[src/rtl/svc_soc_io_uart_rx.sv]
// Memory-mapped 8N1 UART receiver: 2-flop synchronizer, bit-timing FSM, byte FIFO,
// and RX_DATA (pop) / RX_STATUS (W1C error flags) registers on the SoC I/O bus.
module svc_soc_io_uart_rx #(
    parameter int unsigned CLOCK_FREQ = 25_000_000,
    parameter int unsigned BAUD_RATE  = 115_200,
    parameter logic [31:0] BASE_ADDR  = 32'h8000_0010,
    parameter int unsigned FIFO_DEPTH = 8
) (
    input  logic        clk,
    input  logic        rst,
    input  logic        uart_rx,
    input  logic        io_ren,
    input  logic [31:0] io_raddr,
    output logic [31:0] io_rdata,
    input  logic        io_wen,
    input  logic [31:0] io_waddr,
    input  logic [31:0] io_wdata,
    input  logic [3:0]  io_wstrb,
    output logic        rx_not_empty
);

    localparam int unsigned CLKS_PER_BIT = CLOCK_FREQ / BAUD_RATE;
    localparam int unsigned CNT_W        = $clog2(CLKS_PER_BIT);
    localparam int unsigned AW           = $clog2(FIFO_DEPTH);
    localparam logic [31:0] STATUS_ADDR  = BASE_ADDR + 32'd4;
    localparam logic [CNT_W-1:0] CNT_LAST = CNT_W'(CLKS_PER_BIT - 1);
    localparam logic [CNT_W-1:0] CNT_HALF = CNT_W'(CLKS_PER_BIT / 2 - 1);
    localparam logic [CNT_W-1:0] CNT_ONE  = CNT_W'(1);
    localparam logic [AW:0]      PTR_ONE  = (AW+1)'(1);
    localparam logic [AW:0]      PTR_FULL = (AW+1)'(FIFO_DEPTH);

    typedef enum logic [2:0] {
        S_IDLE, S_START, S_DATA, S_STOP, S_BREAK
    } state_t;

    state_t          state, state_nxt;
    logic            rx_meta, rx_s;
    logic [CNT_W-1:0] clk_cnt;
    logic [2:0]      bit_idx;
    logic [7:0]      shreg;

    logic cnt_last, cnt_half;
    logic cnt_run, cnt_clr, shift_en, push_req, frame_set;

    logic [7:0]  mem [FIFO_DEPTH];
    logic [AW:0] wr_ptr, rd_ptr, wr_ptr_nxt, rd_ptr_nxt, count, count_nxt;
    logic        empty, full, push, pop, ovr_set;
    logic        frame_err, overrun;
    logic        rd_data_hit, rd_stat_hit, wr_stat, clr_ferr, clr_ovr;
    logic [7:0]  count8;
    logic [31:0] status_word, rdata_nxt;

    logic unused_bits;
    assign unused_bits = ^{io_wdata[31:3], io_wdata[0], io_wstrb[3:1]};

    // Synchronizer resets to the idle (mark) level so reset never looks like a start bit.
    always_ff @(posedge clk) begin
        if (rst) begin
            rx_meta <= 1'b1;
            rx_s    <= 1'b1;
        end else begin
            rx_meta <= uart_rx;
            rx_s    <= rx_meta;
        end
    end

    assign cnt_last = (clk_cnt == CNT_LAST);
    assign cnt_half = (clk_cnt == CNT_HALF);

    always_ff @(posedge clk) begin
        if (rst) state <= S_IDLE;
        else     state <= state_nxt;
    end

    always_comb begin
        state_nxt = state;
        case (state)
            S_IDLE:  if (!rx_s) state_nxt = S_START;
            S_START: if (cnt_half) state_nxt = rx_s ? S_IDLE : S_DATA;
            S_DATA:  if (cnt_last && bit_idx == 3'd7) state_nxt = S_STOP;
            S_STOP:  if (cnt_last) state_nxt = rx_s ? S_IDLE : S_BREAK;
            S_BREAK: if (rx_s) state_nxt = S_IDLE;
            default: state_nxt = S_IDLE;
        endcase
    end

    always_comb begin
        cnt_run   = (state == S_START) || (state == S_DATA) || (state == S_STOP);
        shift_en  = (state == S_DATA) && cnt_last;
        push_req  = (state == S_STOP) && cnt_last && rx_s;
        frame_set = (state == S_STOP) && cnt_last && !rx_s;
        cnt_clr   = (state_nxt != state) || shift_en;
    end

    // Datapath; the partial byte is simply abandoned on reset.
    always_ff @(posedge clk) begin
        if (rst) begin
            clk_cnt <= '0;
            bit_idx <= '0;
            shreg   <= '0;
        end else begin
            clk_cnt <= (cnt_clr || !cnt_run) ? '0 : clk_cnt + CNT_ONE;
            if (state == S_START) bit_idx <= '0;
            else if (shift_en)    bit_idx <= bit_idx + 3'd1;
            if (shift_en) shreg <= {rx_s, shreg[7:1]};
        end
    end

    assign count = wr_ptr - rd_ptr;
    assign empty = (count == '0);
    assign full  = (count == PTR_FULL);

    assign rd_data_hit = io_ren && (io_raddr == BASE_ADDR);
    assign rd_stat_hit = io_ren && (io_raddr == STATUS_ADDR);
    assign wr_stat     = io_wen && (io_waddr == STATUS_ADDR) && io_wstrb[0];
    assign clr_ferr    = wr_stat && io_wdata[1];
    assign clr_ovr     = wr_stat && io_wdata[2];

    // A pop in the same cycle frees the slot, so a push into a full FIFO still lands.
    assign pop     = rd_data_hit && !empty;
    assign push    = push_req && (!full || pop);
    assign ovr_set = push_req && full && !pop;

    assign wr_ptr_nxt = push ? wr_ptr + PTR_ONE : wr_ptr;
    assign rd_ptr_nxt = pop  ? rd_ptr + PTR_ONE : rd_ptr;
    assign count_nxt  = wr_ptr_nxt - rd_ptr_nxt;

    always_ff @(posedge clk) begin
        if (push) mem[wr_ptr[AW-1:0]] <= shreg;
    end

    assign count8      = 8'(count);
    assign status_word = {16'h0, count8, 5'b0, overrun, frame_err, !empty};

    always_comb begin
        rdata_nxt = '0;
        if (rd_data_hit) begin
            if (!empty) rdata_nxt = {23'b0, 1'b1, mem[rd_ptr[AW-1:0]]};
        end else if (rd_stat_hit) begin
            rdata_nxt = status_word;
        end
    end

    always_ff @(posedge clk) begin
        if (rst) begin
            wr_ptr       <= '0;
            rd_ptr       <= '0;
            rx_not_empty <= 1'b0;
            frame_err    <= 1'b0;
            overrun      <= 1'b0;
            io_rdata     <= '0;
        end else begin
            wr_ptr       <= wr_ptr_nxt;
            rd_ptr       <= rd_ptr_nxt;
            rx_not_empty <= (count_nxt != '0);
            io_rdata     <= rdata_nxt;
            if (frame_set)     frame_err <= 1'b1;
            else if (clr_ferr) frame_err <= 1'b0;
            if (ovr_set)       overrun <= 1'b1;
            else if (clr_ovr)  overrun <= 1'b0;
        end
    end

endmodule
[config.mk]
export PLATFORM = ihp-sg13g2
export DESIGN_NAME = svc_soc_io_uart_rx
export DESIGN_NICKNAME = d
export VERILOG_FILES = /design/src/rtl/svc_soc_io_uart_rx.sv
export SDC_FILE = /design/constraint.sdc
export NUM_CORES = 1
export LEC_CHECK = 0
export ABC_AREA = 1
export BUFFER_PORTS_ARGS = -buffer_cell sg13g2_buf_2
export CAP_MARGIN = 5
export CORE_MARGIN = 17
export CORE_UTILIZATION = 40
export CTS_BUF_LIST = sg13g2_buf_8
export DETAILED_ROUTE_END_ITERATION = 16
export GPL_TIMING_DRIVEN = 0
export PLACE_DENSITY_LB_ADDON = 0.25
export SETUP_SLACK_MARGIN = 0.4
export SYNTH_ARGS = -nofsm -noshare
export SYNTH_HDL_FRONTEND = slang
export SYNTH_SLANG_ARGS = --single-unit
[constraint.sdc]
create_clock -name clk -period 1.7 [get_ports clk]
set_input_delay 0 -clock clk [delete_from_list [all_inputs] [get_ports clk]]
set_output_delay 0 -clock clk [all_outputs]
set_load 0.02 [all_outputs]
==> metrics.md <==
| Metric | Value |
|---|---|
| Result of the run | `finished, violations left` |
| Distinct cell type count after synthesis | `35` |
| Cell types with the highest counts after synthesis | `nand2_1, dfrbpq_1, o21ai_1, nor2_1, inv_1` |
| Leakage | `approximately 760 nW` |
| Yosys top cell by area | `dfrbpq_1` |
| Max-fanout violation count | `1` |
| HP Class | `in2reg` |
| CTS Buffer Depth | `2` |
| F_max | `0.5635 GHz` |
| Clock sinks | `111` |
| Crit path top cell by count | `buf_1` |
| Unrepaired setup endpoints after global routing | `yes` |
| CP Data Required Time | `between 1.5 and 2 ns` |
| Slew Limit Fails | `0` |
| Boundary Pins | `138` |
| Final Hold Viols | `0` |
| Avg Cell Area, Syn | `15.38 µm²` |
| Setup Viol. Count Final | `2` |
| Crit path kind | `reg2reg` |
| Mapped cell area | `around 10000 µm²` |
| Core area | `between 20000 and 30000 µm²` |
| Global-route wire length before repair | `between 30000 and 40000 µm` |
| Gpl congestion | `0.4760` |
| Layout Cells excl Fill | `1034` |
| Detailed-route via count | `5468` |
| Die height | `194.9 µm` |
| Main flop type after synthesis | `dfrbpq_1` |
| Nets@finish | `1126` |
| Worst Path Buf+Inv | `13` |
| Clock-pin slew on the worst setup and hold paths | `0.03 ns` |
| Max stage delay on crit path | `0.19 ns` |
| Synth top area cells | `dfrbpq_1, nand2_1, o21ai_1, nor2_1, a21oi_1` |
| Initial antenna violation count | `0` |
| Tapcells | `0` |
| CP Cell Sequence | `buf_8, buf_16, inv_2, nand2_2, nand2_2, nand2b_1, nand3_1, nor2_2, buf_1, buf_1, buf_1, buf_1, buf_1, buf_1, buf_1, buf_1, buf_1, buf_1, nand3_1, a21oi_1` |
| Slew HR | `roughly nine tenths` |
| Maximum vdd ir drop | `0.004931 V` |
| Placed cells | `915` |
| ANT cells | `0` |
| Yosys warning count | `1` |
| Area delta synth->final | `44.35%` |
| CP max stage cell | `dfrbpq_2` |
| Vias in the first global route | `roughly 5400` |
| Initial core utilization | `40.67%` |
| Final Cycle Share | `104.4%` |
| Largest net degree at the start of global routing | `17` |
| Worst-skew pair later-pin latency | `0.24 ns` |
| Share of layout cells above drive strength 1 | `28.34%` |
| I/O Buffers | `83` |
| Gr usage total | `8.006%` |
| Crit path DAT | `1.88 ns` |
| Failing checks | `max-fanout violations, negative setup slack` |
| CP startpoint kind | `flop` |
| Hold_ws | `0.02863 ns` |
| DRT antenna net count | `0` |
| H-tree Lvls | `4` |
| Clock Skew | `0.006971 ns` |
| Family with the most delay on the worst path | `buffers and inverters` |
| Worst Setup Slack, final | `-0.07478 ns` |
| Critical-path maximum fanout | `8` |
| Initial DRC count | `262` |
| Post-synthesis cell count | `just under 700` |
| Yosys top cell area share | `between 50 and 60%` |
| Row count | `42` |
| Max Cap Violations | `0` |
| Count leader, synth | `nand2_1` |
| Root Buffer | `buf_8` |
| Die Wd | `194.9 µm` |
| Pwr dens | `341.6 nW/µm²` |
| Register area share after synthesis | `52.53%` |
| CTS tree | `done` |
| Vias per cell | `5.288` |
| Drt drc | `0` |
| Total Die Area | `37970 µm²` |
| GR Overflow Total | `0` |
| HPWL after detailed placement | `roughly 17000 µm` |
| Final core utilization | `approximately three fifths` |
| Slew of the pin with the lowest slew margin | `0.2615 ns` |
| Critical path endpoint category | `flop` |
| Post-Route WL | `24160 µm` |
| #FFs+latches synth | `111` |
| Fin crit period | `1.775 ns` |
| Post-DR wirelength/cell | `23.36 µm` |
| Number of CTS-inserted buffers | `17` |
| DR pass1 iterations | `5` |
-- worst min-delay path: cells and delay by family --
| family | cells | cell delay [ns] |
|---|---|---|
| AOI/OAI and AO/OA | 2 | 0.14 |
| buffers and inverters | 2 | 0.08 |
-- power by group --
group / switching [mW] / internal, mW / total, mW
clock: 0.651 / 0.757 / 1.41
combinational: 0.0953 / 0.0682 / 0.164
sequential: 0.00228 / 3.53 / 3.53
-- timing repair --
| action | 4_1_cts | 5_1_grt |
|---|---|---|
| setup buffers | 58 | 27 |
| pin swaps | 23 | 34 |
| hold endpoints to repair | 2 | 0 |
| hold buffers | 2 | 0 |
| gates resized for setup | 110 | 103 |
| endpoints found under the setup margin | 99 | 101 |
-- per-layer routing --
metal / routed length, µm / vias to the layer above / track usage, %
Metal1: - / 2881 / -
Metal2: 13340 / 2406 / 20.70
Metal3: 9675 / 181 / 12.30
Metal4: 1143 / 0 / 0
Metal5: 0 / - / 0
-- path summary, 6_finish.rpt --
check / start / end / slack [ns] / depth (start not counted)
worst min register to register: rx_meta / rx_s / 0.27 / 1
worst max-delay path: rd_ptr[2] / overrun / -0.07 / 20
worst max register to register: rd_ptr[2] / overrun / -0.07 / 20
worst min-delay path: io_wdata[2] / overrun / 0.03 / 4
-- sequential cells by signal, summed over array words and instances, names as in the netlist --
signal        cells
shreg             8
io_rdata         12
overrun           1
clk_cnt           8
mem              64
rd_ptr            4
bit_idx           3
rx_meta           1
frame_err         1
state             3
rx_not_empty      1
wr_ptr            4
rx_s              1
-- per-stage QoR --
| step | TNS, ns | worst slack, ns | cell area, µm² | power [mW] |
|---|---|---|---|---|
| 5_1_grt | -1.587 | -0.2003 | 14940 | 5.242 |
| 6_report | -0.09617 | -0.07478 | 14940 | 5.105 |
| 3_3_place_gp | -0.06266 | -0.06266 | 12140 | 3.717 |
| 4_1_cts | 0 | 0.03360 | 13940 | 5.128 |
| 2_1_floorplan | 0 | 0.2811 | 11380 | 3.652 |
| 3_5_place_dp | -16.70 | -0.4785 | 12350 | 3.720 |
-- final cells by class --
| type | instances | area [µm²] |
|---|---|---|
| Timing Repair Buffer | 200 | 2518 |
| Inverter | 49 | 353.8 |
| Buffer | 48 | 729.4 |
| Tie cell | 131 | 950.7 |
| Fill cell | 1358 | 10510 |
| Multi-Input combinational cell | 463 | 4460 |
| Sequential cell | 111 | 5447 |
| Clock inverter | 15 | 81.65 |
| Clock buffer | 17 | 401.0 |
-- cells in the final DEF (no fill, tap or decap), types with 18 or more instances in the layout --
| cell type | instances |
|---|---|
| buf_2 | 97 |
| a21oi_1 | 26 |
| buf_16 | 18 |
| nor2_2 | 24 |
| buf_8 | 50 |
| inv_1 | 51 |
| buf_1 | 94 |
| nor2_1 | 49 |
| tiehi | 111 |
| nand2_2 | 58 |
| dfrbpq_1 | 106 |
| o21ai_1 | 87 |
| nand3_1 | 19 |
| tielo | 20 |
| nand2_1 | 86 |
-- logic make-up after synthesis --
family                 synth area share [%]
AND/OR/NAND/NOR                       25.50
AO/OA/AOI/OAI                         12.37
flip-flops                            52.53
buffers and inverters                 7.415
XOR/XNOR                             0.9816
multiplexers                          1.052
other                                0.1402
No activity file was read; power rests on OpenSTA's default activity.
